### src/rtl/vga_timing_gen.sv
// ============================================================================
// vga_timing_gen
//   VGA raster generator: h/v counters, pixel fetch requests and sync/colour
//   outputs aligned through a 3-stage pipeline.
//   Revision: 1.0
// ============================================================================
`default_nettype none

module vga_timing_gen #(
   parameter int H_DISPLAY   = 640,
   parameter int H_FRONT     = 16,
   parameter int H_SYNC      = 96,
   parameter int H_BACK      = 48,
   parameter int V_DISPLAY   = 480,
   parameter int V_FRONT     = 10,
   parameter int V_SYNC      = 2,
   parameter int V_BACK      = 33,
   parameter bit SYNC_ACTIVE = 1'b0,
   parameter int X_W         = 10,
   parameter int Y_W         = 10
) (
   input  logic           vga_clk,
   input  logic           vga_rst,
   input  logic           en,
   output logic           pix_req,
   output logic [X_W-1:0] pix_x,
   output logic [Y_W-1:0] pix_y,
   input  logic [11:0]    pix_rgb,
   output logic           vga_hSync,
   output logic           vga_vSync,
   output logic           vga_colorEn,
   output logic [3:0]     vga_color_r,
   output logic [3:0]     vga_color_g,
   output logic [3:0]     vga_color_b,
   output logic           frame_done,
   output logic [15:0]    frame_cnt,
   output logic           busy
);

   localparam int c_h_total = H_DISPLAY + H_FRONT + H_SYNC + H_BACK;
   localparam int c_v_total = V_DISPLAY + V_FRONT + V_SYNC + V_BACK;

   // Window bounds carry one extra bit so an end bound equal to the total still fits.
   localparam logic [X_W-1:0] c_h_last     = X_W'(c_h_total - 1);
   localparam logic [Y_W-1:0] c_v_last     = Y_W'(c_v_total - 1);
   localparam logic [X_W:0]   c_h_disp     = (X_W+1)'(H_DISPLAY);
   localparam logic [X_W:0]   c_hs_start   = (X_W+1)'(H_DISPLAY + H_FRONT);
   localparam logic [X_W:0]   c_hs_end     = (X_W+1)'(H_DISPLAY + H_FRONT + H_SYNC);
   localparam logic [Y_W:0]   c_v_disp     = (Y_W+1)'(V_DISPLAY);
   localparam logic [Y_W:0]   c_vs_start   = (Y_W+1)'(V_DISPLAY + V_FRONT);
   localparam logic [Y_W:0]   c_vs_end     = (Y_W+1)'(V_DISPLAY + V_FRONT + V_SYNC);
   localparam logic           c_sync_on    = SYNC_ACTIVE;
   localparam logic           c_sync_off   = ~SYNC_ACTIVE;

   typedef enum logic [1:0] {
      ST_IDLE = 2'd0,
      ST_RUN  = 2'd1,
      ST_STOP = 2'd2
   } state_t;

   // Stage 0 state
   state_t         state_q, state_d;
   logic [X_W-1:0] h_q, h_d;
   logic [Y_W-1:0] v_q, v_d;

   // Stage 1
   logic           pix_req_q, pix_req_d;
   logic [X_W-1:0] pix_x_q, pix_x_d;
   logic [Y_W-1:0] pix_y_q, pix_y_d;
   logic           vis1_q, vis1_d;
   logic           hs1_q, hs1_d;
   logic           vs1_q, vs1_d;

   // Stage 2
   logic           vis2_q, vis2_d;
   logic           hs2_q, hs2_d;
   logic           vs2_q, vs2_d;

   // Stage 3 / outputs
   logic           color_en_q, color_en_d;
   logic [11:0]    color_q, color_d;
   logic           hsync_q, hsync_d;
   logic           vsync_q, vsync_d;
   logic           frame_done_q, frame_done_d;
   logic [15:0]    frame_cnt_q, frame_cnt_d;

   logic           w_active;
   logic           w_h_wrap;
   logic           w_v_wrap;
   logic           w_last;
   logic           w_vis0;
   logic           w_hs0;
   logic           w_vs0;

   // Stage 0 decode: idle forces blank, inactive-sync values into the pipeline.
   always_comb begin
      w_active = (state_q != ST_IDLE);
      w_h_wrap = (h_q == c_h_last);
      w_v_wrap = (v_q == c_v_last);
      w_last   = w_active && w_h_wrap && w_v_wrap;
      w_vis0   = w_active && ({1'b0, h_q} < c_h_disp) && ({1'b0, v_q} < c_v_disp);
      w_hs0    = w_active && ({1'b0, h_q} >= c_hs_start) && ({1'b0, h_q} < c_hs_end);
      w_vs0    = w_active && ({1'b0, v_q} >= c_vs_start) && ({1'b0, v_q} < c_vs_end);
   end

   always_comb begin
      state_d = state_q;
      case (state_q)
         ST_IDLE: if (en) state_d = ST_RUN;
         ST_RUN:  if (!en) state_d = ST_STOP;
         ST_STOP: begin
            if (en) begin
               state_d = ST_RUN;
            end else if (w_last) begin
               state_d = ST_IDLE;
            end
         end
         default: state_d = ST_IDLE;
      endcase
   end

   always_comb begin
      h_d = '0;
      v_d = '0;
      if (w_active) begin
         h_d = w_h_wrap ? '0 : h_q + 1'b1;
         v_d = v_q;
         if (w_h_wrap) begin
            v_d = w_v_wrap ? '0 : v_q + 1'b1;
         end
      end
   end

   always_comb begin
      pix_req_d    = w_vis0;
      pix_x_d      = w_vis0 ? h_q : pix_x_q;
      pix_y_d      = w_vis0 ? v_q : pix_y_q;
      vis1_d       = w_vis0;
      hs1_d        = w_hs0;
      vs1_d        = w_vs0;

      vis2_d       = vis1_q;
      hs2_d        = hs1_q;
      vs2_d        = vs1_q;

      // pix_rgb belongs to the request issued two cycles earlier.
      color_en_d   = vis2_q;
      color_d      = vis2_q ? pix_rgb : 12'h000;
      hsync_d      = hs2_q ? c_sync_on : c_sync_off;
      vsync_d      = vs2_q ? c_sync_on : c_sync_off;

      frame_done_d = w_last;
      frame_cnt_d  = frame_cnt_q + 16'(w_last);
   end

   always_ff @(posedge vga_clk or posedge vga_rst) begin
      if (vga_rst) begin
         state_q      <= ST_IDLE;
         h_q          <= '0;
         v_q          <= '0;
         pix_req_q    <= 1'b0;
         pix_x_q      <= '0;
         pix_y_q      <= '0;
         vis1_q       <= 1'b0;
         hs1_q        <= 1'b0;
         vs1_q        <= 1'b0;
         vis2_q       <= 1'b0;
         hs2_q        <= 1'b0;
         vs2_q        <= 1'b0;
         color_en_q   <= 1'b0;
         color_q      <= 12'h000;
         hsync_q      <= c_sync_off;
         vsync_q      <= c_sync_off;
         frame_done_q <= 1'b0;
         frame_cnt_q  <= 16'h0000;
      end else begin
         state_q      <= state_d;
         h_q          <= h_d;
         v_q          <= v_d;
         pix_req_q    <= pix_req_d;
         pix_x_q      <= pix_x_d;
         pix_y_q      <= pix_y_d;
         vis1_q       <= vis1_d;
         hs1_q        <= hs1_d;
         vs1_q        <= vs1_d;
         vis2_q       <= vis2_d;
         hs2_q        <= hs2_d;
         vs2_q        <= vs2_d;
         color_en_q   <= color_en_d;
         color_q      <= color_d;
         hsync_q      <= hsync_d;
         vsync_q      <= vsync_d;
         frame_done_q <= frame_done_d;
         frame_cnt_q  <= frame_cnt_d;
      end
   end

   assign pix_req     = pix_req_q;
   assign pix_x       = pix_x_q;
   assign pix_y       = pix_y_q;
   assign vga_hSync   = hsync_q;
   assign vga_vSync   = vsync_q;
   assign vga_colorEn = color_en_q;
   assign vga_color_r = color_q[11:8];
   assign vga_color_g = color_q[7:4];
   assign vga_color_b = color_q[3:0];
   assign frame_done  = frame_done_q;
   assign frame_cnt   = frame_cnt_q;
   assign busy        = (state_q != ST_IDLE);

endmodule

`default_nettype wire

### config.mk
export PLATFORM = ihp-sg13g2
export DESIGN_NAME = vga_timing_gen
export DESIGN_NICKNAME = d
export VERILOG_FILES = /design/src/rtl/vga_timing_gen.sv
export SDC_FILE = /design/constraint.sdc
export NUM_CORES = 1
export LEC_CHECK = 0
export ABC_AREA = 0
export BUFFER_PORTS_ARGS = -buffer_cell sg13g2_buf_2
export CORE_ASPECT_RATIO = 1.5
export CORE_UTILIZATION = 50
export DETAILED_ROUTE_END_ITERATION = 16
export PLACE_DENSITY_LB_ADDON = 0.08
export SLEW_MARGIN = 20
export SYNTH_ARGS = -nofsm -noshare
export SYNTH_HDL_FRONTEND = slang
export SYNTH_SLANG_ARGS = --single-unit
### constraint.sdc
create_clock -name vga_clk -period 2.4 [get_ports vga_clk]
set_clock_uncertainty 0.1 [all_clocks]
set_input_delay 0.12 -clock vga_clk [delete_from_list [all_inputs] [get_ports vga_clk]]
set_output_delay 0.12 -clock vga_clk [all_outputs]
set_load 0.05 [all_outputs]
### ihp-sg13g2_excerpts/config.mk
# Some lines of ihp-sg13g2/config.mk
# The design's config.mk overrides what is set with ?=.
export DONT_USE_CELLS += \
sg13g2_lgcp_1 \
sg13g2_sighold \
sg13g2_slgcp_1 \
sg13g2_dfrbp_2
export CORE_MARGIN ?= 17.5
export PLACE_DENSITY ?= 0.65
export MIN_ROUTING_LAYER    ?= Metal2
export MAX_ROUTING_LAYER    ?= Metal5
### ihp-sg13g2_excerpts/tech.lef
# Some lines of ihp-sg13g2/lef/sg13g2_tech.lef
LAYER Metal1
  TYPE ROUTING ;
  DIRECTION HORIZONTAL ;
  PITCH 0.42 ;
  WIDTH 0.16 ;
END Metal1
LAYER Metal2
  TYPE ROUTING ;
  DIRECTION VERTICAL ;
  PITCH 0.48 ;
  WIDTH 0.20 ;
END Metal2
LAYER Metal3
  TYPE ROUTING ;
  DIRECTION HORIZONTAL ;
  PITCH 0.42 ;
  WIDTH 0.20 ;
END Metal3
LAYER Metal4
  TYPE ROUTING ;
  DIRECTION VERTICAL ;
  PITCH 0.48 ;
  WIDTH 0.20 ;
END Metal4
LAYER Metal5
  TYPE ROUTING ;
  DIRECTION HORIZONTAL ;
  PITCH 0.42 ;
  WIDTH 0.20 ;
END Metal5
# Some lines of ihp-sg13g2/lef/sg13g2_stdcell.lef
SITE CoreSite
  CLASS CORE ;
  SIZE 0.48 BY 3.78 ;
END CoreSite
### ihp-sg13g2_excerpts/setRC.tcl
# Some lines of ihp-sg13g2/setRC.tcl
# kohm/um and pF/um, for estimates until the routed wires are extracted.
set_layer_rc -layer Metal2 -resistance 2.53519E-03 -capacitance 1.69121E-04
set_layer_rc -layer Metal3 -resistance 1.54329E-03 -capacitance 1.82832E-04
set_layer_rc -layer Metal4 -resistance 6.31424E-04 -capacitance 1.66454E-04
set_layer_rc -layer Metal5 -resistance 6.84051E-04 -capacitance 8.57431E-05
set_wire_rc -signal -resistance 2.07259E-03 -capacitance 1.73072E-04
set_wire_rc -clock -resistance 2.48603E-03 -capacitance 1.44812E-04
### ihp-sg13g2_excerpts/cells.lib
/* An excerpt, not the whole library; the values are those that the flow read. Cells: for some kinds
   of gate, the type with the most total area after synthesis (run 1). It also covers part of the
   worst setup path after synthesis (run 1). Delay tables are given for some arcs of that path, cut
   to the rows and columns near its slews and loads. Of an arc's conditions, only those that set its
   delay on the path are kept. The other tables are samples, cut to their first index points.
   Everything else is left out. */
/* ihp-sg13g2/lib/sg13g2_stdcell_typ_1p20V_25C.lib */
library (sg13g2_stdcell_typ_1p20V_25C) {
  delay_model : table_lookup;
  capacitive_load_unit (1,pf);
  leakage_power_unit : "1pW";
  time_unit : "1ns";
  voltage_unit : "1V";
  nom_temperature : 25;
  nom_voltage : 1.2;
  operating_conditions (sg13g2_stdcell_typ_1p20V_25C) {
    process : 1;
    temperature : 25;
    voltage : 1.2;
  }
  lu_table_template (TIMING_DELAY_7x7ds1) {
    variable_1 : input_net_transition;
    variable_2 : total_output_net_capacitance;
  }
  power_lut_template (passive_POWER_7x1ds1) {
    variable_1 : input_transition_time;
  }
  cell (sg13g2_and2_1) {
    area : 9.072;
    cell_leakage_power : 137.61;
    pin (X) {
      direction : "output";
      function : "(A*B)";
      max_capacitance : 0.3;
    }
    pin (A) {
      direction : "input";
      capacitance : 0.00254256;
      rise_capacitance : 0.00254437;
      fall_capacitance : 0.00254074;
    }
    pin (B) {
      direction : "input";
      capacitance : 0.00253612;
      rise_capacitance : 0.0025895;
      fall_capacitance : 0.00248274;
    }
  }
  cell (sg13g2_buf_4) {
    area : 14.5152;
    pin (X) {
      direction : "output";
      function : "A";
      max_capacitance : 1.2;
      timing () {
        related_pin : "A";
        timing_sense : positive_unate;
        timing_type : combinational;
        cell_rise (TIMING_DELAY_7x7ds1) {
          index_1 ("0.0186, 0.0966");
          index_2 ("0.001, 0.0936, 0.156");
          values ( \
            "0.0708627, 0.146472, 0.190494", \
            "0.112562, 0.189354, 0.233147" \
          );
        }
      }
    }
    pin (A) {
      direction : "input";
      capacitance : 0.00370215;
      rise_capacitance : 0.0038592;
      fall_capacitance : 0.00354511;
    }
  }
  cell (sg13g2_dfrbpq_1) {
    area : 48.9888;
    cell_leakage_power : 510.516;
    pin (Q) {
      direction : "output";
      function : "IQ";
      max_capacitance : 0.3;
      timing () {
        related_pin : "CLK";
        timing_sense : non_unate;
        timing_type : rising_edge;
        cell_rise (TIMING_DELAY_7x7ds1) {
          index_1 ("0.0186, 0.0966, 0.174");
          index_2 ("0.001, 0.0234");
          values ( \
            "0.156312, 0.221556", \
            "0.193883, 0.259702", \
            "0.219552, 0.28525" \
          );
        }
      }
    }
    pin (CLK) {
      direction : "input";
      capacitance : 0.00276968;
      rise_capacitance : 0.00296935;
      fall_capacitance : 0.00253673;
      internal_power () {
        rise_power (passive_POWER_7x1ds1) {
          index_1 ("0.0186, 0.0966");
          values ( \
            "0.0110468, 0.0106605" \
          );
        }
      }
    }
    pin (D) {
      direction : "input";
      capacitance : 0.00141962;
      rise_capacitance : 0.00140953;
      fall_capacitance : 0.00142972;
    }
    pin (RESET_B) {
      direction : "input";
      capacitance : 0.00508666;
      rise_capacitance : 0.00509659;
      fall_capacitance : 0.00507838;
    }
    ff (IQ,IQN) {
      clear : "RESET_B'";
      clocked_on : "CLK";
      next_state : "D";
    }
  }
  cell (sg13g2_mux2_1) {
    area : 18.144;
    cell_leakage_power : 246.339;
    pin (X) {
      direction : "output";
      function : "(!S*A0)+(S*A1)";
      max_capacitance : 0.3;
    }
    pin (A0) {
      direction : "input";
      capacitance : 0.00278055;
      rise_capacitance : 0.00282301;
      fall_capacitance : 0.00273808;
    }
    pin (A1) {
      direction : "input";
      capacitance : 0.00288461;
      rise_capacitance : 0.0029269;
      fall_capacitance : 0.00284232;
    }
    pin (S) {
      direction : "input";
      capacitance : 0.00505031;
      rise_capacitance : 0.00509659;
      fall_capacitance : 0.00500403;
    }
  }
  cell (sg13g2_nand4_1) {
    area : 10.8864;
    pin (Y) {
      direction : "output";
      function : "!(A*B*C*D)";
      max_capacitance : 0.3;
      timing () {
        related_pin : "A";
        timing_sense : negative_unate;
        timing_type : combinational;
        cell_fall (TIMING_DELAY_7x7ds1) {
          index_1 ("0.0186, 0.0966, 0.174");
          index_2 ("0.001, 0.0234");
          values ( \
            "0.0571422, 0.23621", \
            "0.0832838, 0.269501", \
            "0.101703, 0.302745" \
          );
        }
      }
    }
    pin (A) {
      direction : "input";
      capacitance : 0.00287103;
      rise_capacitance : 0.00290247;
      fall_capacitance : 0.00283958;
    }
    pin (B) {
      direction : "input";
      capacitance : 0.00301034;
      rise_capacitance : 0.00310698;
      fall_capacitance : 0.00291369;
    }
    pin (C) {
      direction : "input";
      capacitance : 0.00302907;
      rise_capacitance : 0.00313842;
      fall_capacitance : 0.00291972;
    }
    pin (D) {
      direction : "input";
      capacitance : 0.00299934;
      rise_capacitance : 0.00312127;
      fall_capacitance : 0.00287742;
    }
  }
  cell (sg13g2_nor2_1) {
    area : 7.2576;
    cell_leakage_power : 82.9235;
    pin (Y) {
      direction : "output";
      function : "!(A+B)";
      max_capacitance : 0.3;
    }
    pin (A) {
      direction : "input";
      capacitance : 0.00304068;
      rise_capacitance : 0.00301218;
      fall_capacitance : 0.00306918;
    }
    pin (B) {
      direction : "input";
      capacitance : 0.00291906;
      rise_capacitance : 0.00299277;
      fall_capacitance : 0.00284534;
    }
  }
  cell (sg13g2_nor4_2) {
    area : 21.7728;
    pin (Y) {
      direction : "output";
      function : "!(A+B+C+D)";
      max_capacitance : 0.6;
      timing () {
        related_pin : "B";
        timing_sense : negative_unate;
        timing_type : combinational;
        cell_rise (TIMING_DELAY_7x7ds1) {
          index_1 ("0.174, 0.3294");
          index_2 ("0.001, 0.0468");
          values ( \
            "0.148284, 0.429142", \
            "0.171035, 0.469407" \
          );
        }
      }
    }
    pin (A) {
      direction : "input";
      capacitance : 0.00575888;
      rise_capacitance : 0.00569235;
      fall_capacitance : 0.0058254;
    }
    pin (B) {
      direction : "input";
      capacitance : 0.00571716;
      rise_capacitance : 0.00569981;
      fall_capacitance : 0.0057345;
    }
    pin (C) {
      direction : "input";
      capacitance : 0.00567206;
      rise_capacitance : 0.00570015;
      fall_capacitance : 0.00564397;
    }
    pin (D) {
      direction : "input";
      capacitance : 0.00553397;
      rise_capacitance : 0.00571868;
      fall_capacitance : 0.00534926;
    }
  }
  cell (sg13g2_xnor2_1) {
    area : 14.5152;
    cell_leakage_power : 194.767;
    pin (Y) {
      direction : "output";
      function : "!(A^B)";
      max_capacitance : 0.3;
      timing () {
        related_pin : "B";
        timing_sense : positive_unate;
        timing_type : combinational;
        when : "A";
        cell_fall (TIMING_DELAY_7x7ds1) {
          index_1 ("0.0966, 0.174, 0.3294");
          index_2 ("0.001, 0.0234, 0.039");
          values ( \
            "0.103958, 0.197621, 0.261463", \
            "0.124748, 0.219568, 0.283388", \
            "0.154555, 0.252014, 0.315671" \
          );
        }
      }
    }
    pin (A) {
      direction : "input";
      capacitance : 0.00562179;
      rise_capacitance : 0.00565498;
      fall_capacitance : 0.0055886;
    }
    pin (B) {
      direction : "input";
      capacitance : 0.00508831;
      rise_capacitance : 0.00510961;
      fall_capacitance : 0.00506701;
    }
  }
}
# Yosys cells after proc, flatten, opt, wreduce, memory -nomap -nowiden
# Index checks and enable logic that the tools add are counted.
op_classes:
  n_addsub: 3
  multipliers: 0
  div_mod_pow: 0
  n_lt_le_gt_ge: 6
  eq_ne: 8
  shift: 0
  mux: 13
  bitwise: 0
  n_reduce_logical: 11
op_table:
  columns: ["cell", "n"]
  rows:
  - ["$mux W10", 5]
  - ["$add A10 B1 Y10 const B", 2]
  - ["$eq A10 B10 Y1 const B", 2]
  - ["$lt A10 B10 Y1 const B", 2]
  - ["$lt A10 B9 Y1 const B", 2]
  - ["$add A16 B1 Y16", 1]
  - ["$mux W12", 1]
  - ["$ge A10 B10 Y1 const B", 1]
  - ["$ge A10 B9 Y1 const B", 1]
  - ["$logic_and A1 B1 Y1", 8]
  - ["$mux W2", 4]
  - ["$pmux W2 S3", 1]
  - ["$ne A2 B2 Y1 const B", 2]
  - ["$ne A3 B3 Y1 const B", 1]
  - ["$reduce_and A3 Y1", 1]
  - ["$eq A2 B1 Y1 const B", 1]
  - ["$eq A2 B2 Y1 const B", 1]
  - ["$logic_not A2 Y1", 1]
  - ["$mux W1", 2]
  - ["$ne A2 B1 Y1 const B", 1]
  - ["$reduce_bool A2 Y1", 1]
totals:
  reg_bits: 80
  latchBits: 0
  mem_bits_rw: 0
  rom_bits: 0
  in_bits: 15
  output_inout_bits: 54
  word_cells: 58
  n_memories: 0

# Longest topological paths before layout
# Gate-level depths: netlist (run 1).
depth:
  word_depth: 6
  mapped_depth: 7
  depth_no_buf: 5

# Least setup slack after synthesis (run 1)
# No wires, ideal clock.
synth_path:
  path_kind: "reg-to-reg"
  startpoint: "register h_q[0]"
  endpoint: "register frame_cnt_q[14], in the netlist frame_cnt[14]"
  setup_time_ns: 0.130
  arrival_ns: 1.200
  required_ns: 2.170
  slack_ns: 0.971
  path_stages_with_launch: 7
  path_buffers: 1
  period_less_slack_ns: 1.429
  cell_sequence: "dfrbpq_1 > nand4_1 > nor4_2 > and4_1 > buf_4 > nand4_1 > xnor2_1"
synth_via:
  elab_chain_cells: 4
synth_rtl:
  columns: ["element", "line_no", "rtl"]
  rows:
  - ["start: declaration", "63", "logic [X_W-1:0] h_q, h_d;"]
  - ["start signal: assignment", "159", "h_q <= '0;"]
  - ["start signal: assignment", "178", "h_q <= h_d;"]
  - ["$eq A10 B10 Y1", "98", "w_h_wrap = (h_q == c_h_last);"]
  - ["$logic_and A1 B1 Y1 (2 in series)", "100", "w_last = w_active && w_h_wrap && w_v_wrap;"]
  - ["$add A16 B1 Y16", "153", "frame_cnt_d = frame_cnt_q + 16'(w_last);"]
  - ["named net frame_cnt_d[14]", "85", "logic [15:0] frame_cnt_q, frame_cnt_d;"]
  - ["end signal: assignment", "194", "frame_cnt_q <= frame_cnt_d;"]
  - ["end: declaration", "85", null]
# The timed path passes the listed nets, and every way through them passes these cells.
# A chain may end at the register's enable or synchronous reset.

# Worst setup path in the final report (run 1)
layout_path:
  startpoint: "register h_q[1]"
  endpoint: "register frame_cnt_q[8], in the netlist frame_cnt[8]"
# Same word-level chain as after synthesis.

# Use of the excerpt's cells after synthesis (run 1)
synth_cells_by_type:
  columns: ["lib_cell", "n", "total_area_um2"]
  rows:
  - ["dfrbpq_1", 80, 3919.1]
  - ["xnor2_1", 20, 290.3]
  - ["mux2_1", 13, 235.9]
  - ["nor2_1", 21, 152.4]
  - ["and2_1", 16, 145.2]
  - ["nand4_1", 7, 76.2]
  - ["nor4_2", 2, 43.5]
  - ["buf_4", 2, 29.0]
  - ["other types (19)", 120, 1108.5]
  - ["all cells", 281, 6000.1]

# Slew, load and delay along the worst setup path after synthesis (run 1)
# No wires, ideal clock.
synth_path_start:
  path_kind: "reg-to-reg"
  launch_clk_at_ns: 0.0000
synth_arcs:
  columns: ["lib_cell", "arc", "edge_in_out", "in_slew_ns", "fanout", "load_pF", "arc_delay_ns"]
  rows:
  - ["dfrbpq_1", "CLK -> Q", "rise -> rise", 0.0000, 6, 0.0202, 0.2033]
  - ["nand4_1", "A -> Y", "rise -> fall", 0.0910, 4, 0.0161, 0.2067]
  - ["nor4_2", "B -> Y", "fall -> rise", 0.2120, 5, 0.0140, 0.2350]
  - ["and4_1", "A -> X", "rise -> rise", 0.1887, 2, 0.0070, 0.1945]
  - ["buf_4", "A -> X", "rise -> rise", 0.0593, 10, 0.0331, 0.1191]
  - ["nand4_1", "D -> Y", "rise -> fall", 0.0509, 1, 0.0051, 0.1262]
  - ["xnor2_1", "B -> Y", "fall -> fall", 0.1301, 1, 0.0014, 0.1148]
synth_path_end:
  arrival_ns: 1.1995
  required_ns: 2.1704
  slack_ns: 0.9708

==> results of run 1 <==
-- layout make-up --
class                           instances  area [um2]  area share
Timing Repair Buffer                  106        1020       0.139
Clock buffer                           17         392      0.0534
Sequential cell                        80        3920       0.534
Multi-Input combinational cell        178        1930       0.262
Inverter                               15        81.6      0.0111
-- report_power, final --
group | internal [mW] | switching, mW | total (mW)
registers | 1.87 | 0.0201 | 1.89
logic | 0.0741 | 0.128 | 0.202
clock network | 0.502 | 0.319 | 0.821
total | 2.44 | 0.467 | 2.91
-- cell families (layout without fill, tap and decap cells) --
logic type | Yosys count | after routing
muxes | 13 | 13
DFF | 80 | 80
and+or+nand+nor | 111 | 111
xor gates and xnor gates | 28 | 28
AOI/OAI and AO/OA | 26 | 26
buffers and inverters | 23 | 138
-- metrics by stage --
stage,total power [mW],util
floorplan,2.03,-
global placement,2.09,0.572
detailed placement,2.09,0.572
CTS,2.93,0.625
global route,3.00,0.625
finish,2.91,0.625
-- placed cells by master, fill, tap and decap left out, types with 13 or more instances in the layout --
cell type,netlist,layout
mux2_1,13,13
buf_8,0,16
buf_2,1,69
nand2_1,20,20
and2_1,16,16
xnor2_1,20,20
inv_1,15,15
dlygate4sd3_1,0,14
dfrbpq_1,80,80
buf_1,5,23
nor2_1,21,21
-- per-layer routing --
| metal | share of wire | up-vias | track usage | wire [um] |
|---|---|---|---|---|
| Metal1 | - | 1256 | - | - |
| Metal2 | 0.58 | 995 | 0.190 | 5750 |
| Metal3 | 0.39 | 35 | 0.0930 | 3890 |
| Metal4 | 0.025 | 0 | 0 | 249 |
| Metal5 | 0 | - | 0 | 0 |
-- Yosys cell counts (all sizes together) --
cell / count
a21oi: 11
a221oi: 1
a22oi: 2
and2: 16
and3: 3
and4: 3
buf: 8
dfrbpq: 80
inv: 15
mux2: 13
nand2: 20
nand2b: 5
nand3: 12
nand3b: 3
nand4: 7
nor2: 21
nor2b: 1
nor3: 6
nor4: 9
o21ai: 12
or2: 2
or4: 3
xnor2: 20
xor2: 8
-- repair_timing --
action	4_1_cts	5_1_grt
endpoints found under the hold margin	16	0
setup buffers	0	0
hold buffers	14	0
-- path summary, 6_finish.rpt --
| check | from | end | slack, ns | depth (start not counted) |
|---|---|---|---|---|
| min reg2reg | hs1_q | hs2_q | 0.09 | 0 |
| max reg2reg | h_q[1] | frame_cnt[8] | 0.69 | 6 |
| max in group asynchronous | vga_rst | color_q[8] | 1.16 | 6 |
| max | h_q[1] | frame_cnt[8] | 0.69 | 6 |
| min | hs1_q | hs2_q | 0.09 | 0 |
| min in group asynchronous | vga_rst | frame_cnt[15] | 0.36 | 3 |
-- sequential cells by signal, indices dropped and copies added (netlist names) --
register	count
frame_cnt	16
color_q	12
h_q	10
pix_x	10
pix_y	10
v_q	10
state_q	2
color_en_d	1
frame_done	1
hs1_q	1
hs2_q	1
vga_colorEn	1
vga_hSync	1
vga_vSync	1
vis1_q	1
vs1_q	1
vs2_q	1
==> flow_summary.yaml, run 1 <==
sta:
  tns_ns: 0
  fmax_ghz: 0.584
  whs_ns: 0.0938
  setup_viol: 0
  drv_fanout: 1
  period_minus_slack_ns: 1.71
  final_max_slew_viol_count: 0
  min_period_over_period: 0.714
  slew-limit-headroom: 0.822
  worstMarginPinSlew_ns: 0.447
  hold_violations: 0
  rsz0062_at_grt: "no"
  layout_setup_ws_ns: 0.687
synth:
  syn-cell-area_um2: 6000
  syn-num-nets: 296
  synth_comb_area_leader: "simple AND/OR/NAND/NOR gates"
  synth_area_leader_cell: "dfrbpq_1"
  yosys.area_share.simple: 0.173
  synth-compound-area-share: 0.0408
  synth_cell_type_count: 27
  yosys_warnings: 1
  postSynthAreaPerCell_um2: 21.4
  syn_inst: 281
  ys_ff_latch: 80
  ys_seq_area_frac: 0.653
  synth_area_leaders: "dfrbpq_1, xnor2_1, mux2_1"
  synthMuxAreaShare: 0.0393
  yosys.area_share.xor_xnor: 0.0677
  synth_top_area_share: 0.653
cells_and_area:
  fill_cells: 549
  area_delta_synth_final_pct: 22.3
  final_layout_size_suffix_gt1_frac: 0.222
  instances_no_fill: 396
  nets: 413
  antenna-diode-count: 0
  final_area_um2: 7340
run:
  maxCapViolCount: 0
worst_setup_path:
  cp_common_cell: "nand4_1"
  crit_type: "flop to flop"
  arrival_ns: 1.82
  end_kind: "flop"
  cp_top_family: "simple AND/OR/NAND/NOR gates"
  worstPathMaxFanout: 6
  slowest_stage: "nor4_2"
  crit_path_max_incr_delay_ns: 0.30
  critPathLaunchType: "flop"
  crit_chain: "nand4_1 -> nor4_2 -> and4_1 -> buf_1 -> nand4_1 -> xnor2_1"
  crit_buf_inv: 1
  required_ns: 2.51
cts:
  cts_tree: "done"
  h-tree-depth: 4
  clock-root-buffer: "buf_4"
  worstSkewPairLatency_ns: 0.33
  ctsResizeCount: 0
  clk_pin_slew_ns: 0.03
  numCtsBuffers: 17
  clk_path_buf_depth: 2
  clock-sinks: 80
min_path:
  worstHoldPathType: "flop to flop"
route:
  post_drt_via_cell_ratio: 5.77
  wirelength_um: 9890
  drtIter0Drc: 98
  ant_nets: 0
  firstDrtPassIters: 4
  dr_total_vias: 2286
  drc: 0
  avgRoutedWirePerCell_um: 25.0
die:
  taps: 0
  core_area_um2: 11700
  rows: 35
  initial_core_util: 0.511
  die_w_um: 124
  pin_count: 69
  dieArea_um2: 21100
  dieHeight_um: 169
run_status:
  violations: "fanout limit"
  outcome: "finished, violations left"
global_routing:
  track_usage: 0.0676
  grt_overflow: 0
  grt_pass1_vias: 2343
  antenna_found_initial: 0
  grt_max_degree: 17
  grt_pass1_wl_um: 15500
placed_design:
  dp_hpwl_um: 7320
  place_ws_ns: 0.692
  placement.io_buffers: 68
  dpl_cell_area_um2: 6720
  place_congestion: 0.478
  dp.cells: 365
power_and_ir_drop:
  vdd_ir_drop_max_mv: 10.2
  p_leak_nw: 328
  power_per_cell_area_nw_per_um2: 396
(Power assumes the default switching activity.)
==> run 2: changes to the inputs <==
==> constraint.sdc (replaced) <==
create_clock -name vga_clk -period 1.7 [get_ports vga_clk]
set_clock_uncertainty 0.1 [all_clocks]
set_input_delay 0.085 -clock vga_clk [delete_from_list [all_inputs] [get_ports vga_clk]]
set_output_delay 0.085 -clock vga_clk [all_outputs]
set_load 0.05 [all_outputs]
==> flow_summary.yaml, run 2 (synthesized netlist as in run 1, its figures left out) <==
placed_design:
  dp_hpwl_um: 7500
  place_congestion: 0.458
  dp.cells: 376
  place_ws_ns: 0.148
  placement.io_buffers: 68
  dpl_cell_area_um2: 6810
sta:
  drv_fanout: 1
  hold_violations: 0
  whs_ns: 0.0614
  final_max_slew_viol_count: 0
  worstMarginPinSlew_ns: 0.289
  min_period_over_period: 0.913
  period_minus_slack_ns: 1.55
  rsz0062_at_grt: "no"
  tns_ns: 0
  fmax_ghz: 0.645
  slew-limit-headroom: 0.885
  layout_setup_ws_ns: 0.149
  setup_viol: 0
route:
  firstDrtPassIters: 4
  metal2_length_um: 5830
  drtIter0Drc: 118
  avgRoutedWirePerCell_um: 24.5
  dr_total_vias: 2326
  post_drt_via_cell_ratio: 5.71
  route.metal4.wl_um: 193
  wirelength_um: 9980
  ant_nets: 0
  route.metal3.wl_um: 3960
  drc: 0
power_and_ir_drop:
  vdd_ir_drop_max_mv: 9.33
  p_total_mw: 4.10
  power_per_cell_area_nw_per_um2: 553
  p_leak_nw: 321
global_routing:
  grt_max_degree: 17
  grt_pass1_vias: 2446
  grt_overflow: 0
  grt_pass1_wl_um: 16000
  track_usage: 0.0688
  antenna_found_initial: 0
worst_setup_path:
  crit_buf_inv: 2
  crit_chain: "nand4_1 -> buf_1 -> or4_1 -> buf_1 -> a21oi_1 -> nand4_1 -> a21oi_1"
  worstReg2RegStart: "h_q[0]"
  crit_type: "flop to flop"
  rr_endpoint: "v_q[2]"
  cp_top_family: "simple AND/OR/NAND/NOR gates"
  crit_path_start: "h_q[0]"
  crit_path_max_incr_delay_ns: 0.25
  ff2ff_path_depth: 7
  regToRegSetupSlack_ns: 0.15
  slowest_stage: "dfrbpq_1"
  required_ns: 1.80
  arrival_ns: 1.65
  worstPathMaxFanout: 8
  end_kind: "flop"
  critPathLaunchType: "flop"
cts:
  ctsResizeCount: 0
  cts_tree: "done"
  worstSkewPairLatency_ns: 0.33
  clk_path_buf_depth: 2
  numCtsBuffers: 17
  clock-sinks: 80
  h-tree-depth: 4
  clk_pin_slew_ns: 0.03
  clock-root-buffer: "buf_4"
cells_and_area:
  final_cell_mix: "dfrbpq_1, buf_2, buf_1"
  antenna-diode-count: 0
  final_area_um2: 7420
  final_layout_size_suffix_gt1_frac: 0.219
  largest_register_ffs: 16
  regArea_um2: 3920
  fill_cells: 568
  area_delta_synth_final_pct: 23.6
  multi_input_area_um2: 1930
  layout_commonest_cell: "dfrbpq_1"
  post-route-util: 0.631
  nets: 424
  instances_no_fill: 407
die:
  rows: 35
  dieHeight_um: 169
  pin_count: 69
  dieArea_um2: 21100
  die_w_um: 124
  initial_core_util: 0.511
  core_area_um2: 11700
  taps: 0
min_path:
  worstHoldPathType: "input pin to asynchronous set/reset pin"
run_status:
  outcome: "finished, violations left"
  violations: "fanout limit"
run:
  maxCapViolCount: 0
-- run 2: cell count changes in the layout (fill, tap and decap cells not counted) --
cell           before  now
dlygate4sd3_1      14   13
buf_1              23   35
buf_2              69   68
inv_2               0    1
buf_4               1    2
inv_1              15   14
-- run 2: what timing repair did --
action	CTS	global route
hold endpoints to repair	14	0
endpoints found under the setup margin	0	1
setup buffers	0	1
hold buffers	13	0
-- run 2: routing by layer --
layer | track usage | part of all wire
Metal2 | 0.193 | 0.58
Metal3 | 0.0934 | 0.40
Metal4 | 0.00157 | 0.019
Metal5 | 0 | 0.00010
-- run 2: layout make-up --
cell class | count | area share
Clock buffer | 17 | 0.0528
Inverter | 15 | 0.0113
Multi-Input combinational cell | 178 | 0.260
Sequential cell | 80 | 0.528
Timing Repair Buffer | 117 | 0.148
-- run 2: how the worst max path moves through the flow --
| stage | slack, ns | endpoint | cells past startpoint |
|---|---|---|---|
| 6_report | 0.15 | v_q[2] | 7 |
| 3_5_place_dp | 0.15 | v_q[2] | 7 |
| 3_3_place_gp | 0.21 | v_q[9] | 7 |
| 4_1_cts | 0.14 | v_q[2] | 7 |
| 5_1_grt | 0.009 | frame_cnt[4] | 7 |
| 2_1_floorplan | 0.27 | frame_cnt[14] | 6 |
-- run 2: worst min-delay path: stages --
cell and delay, ns:
buf_2 0.06, inv_2 0.03, buf_1 0.17
-- run 2: where the power goes --
group | internal [mW] | total, mW | switching, mW
combinational | 0.106 | 0.286 | 0.180
clock | 0.708 | 1.16 | 0.448
sequential | 2.63 | 2.66 | 0.0288
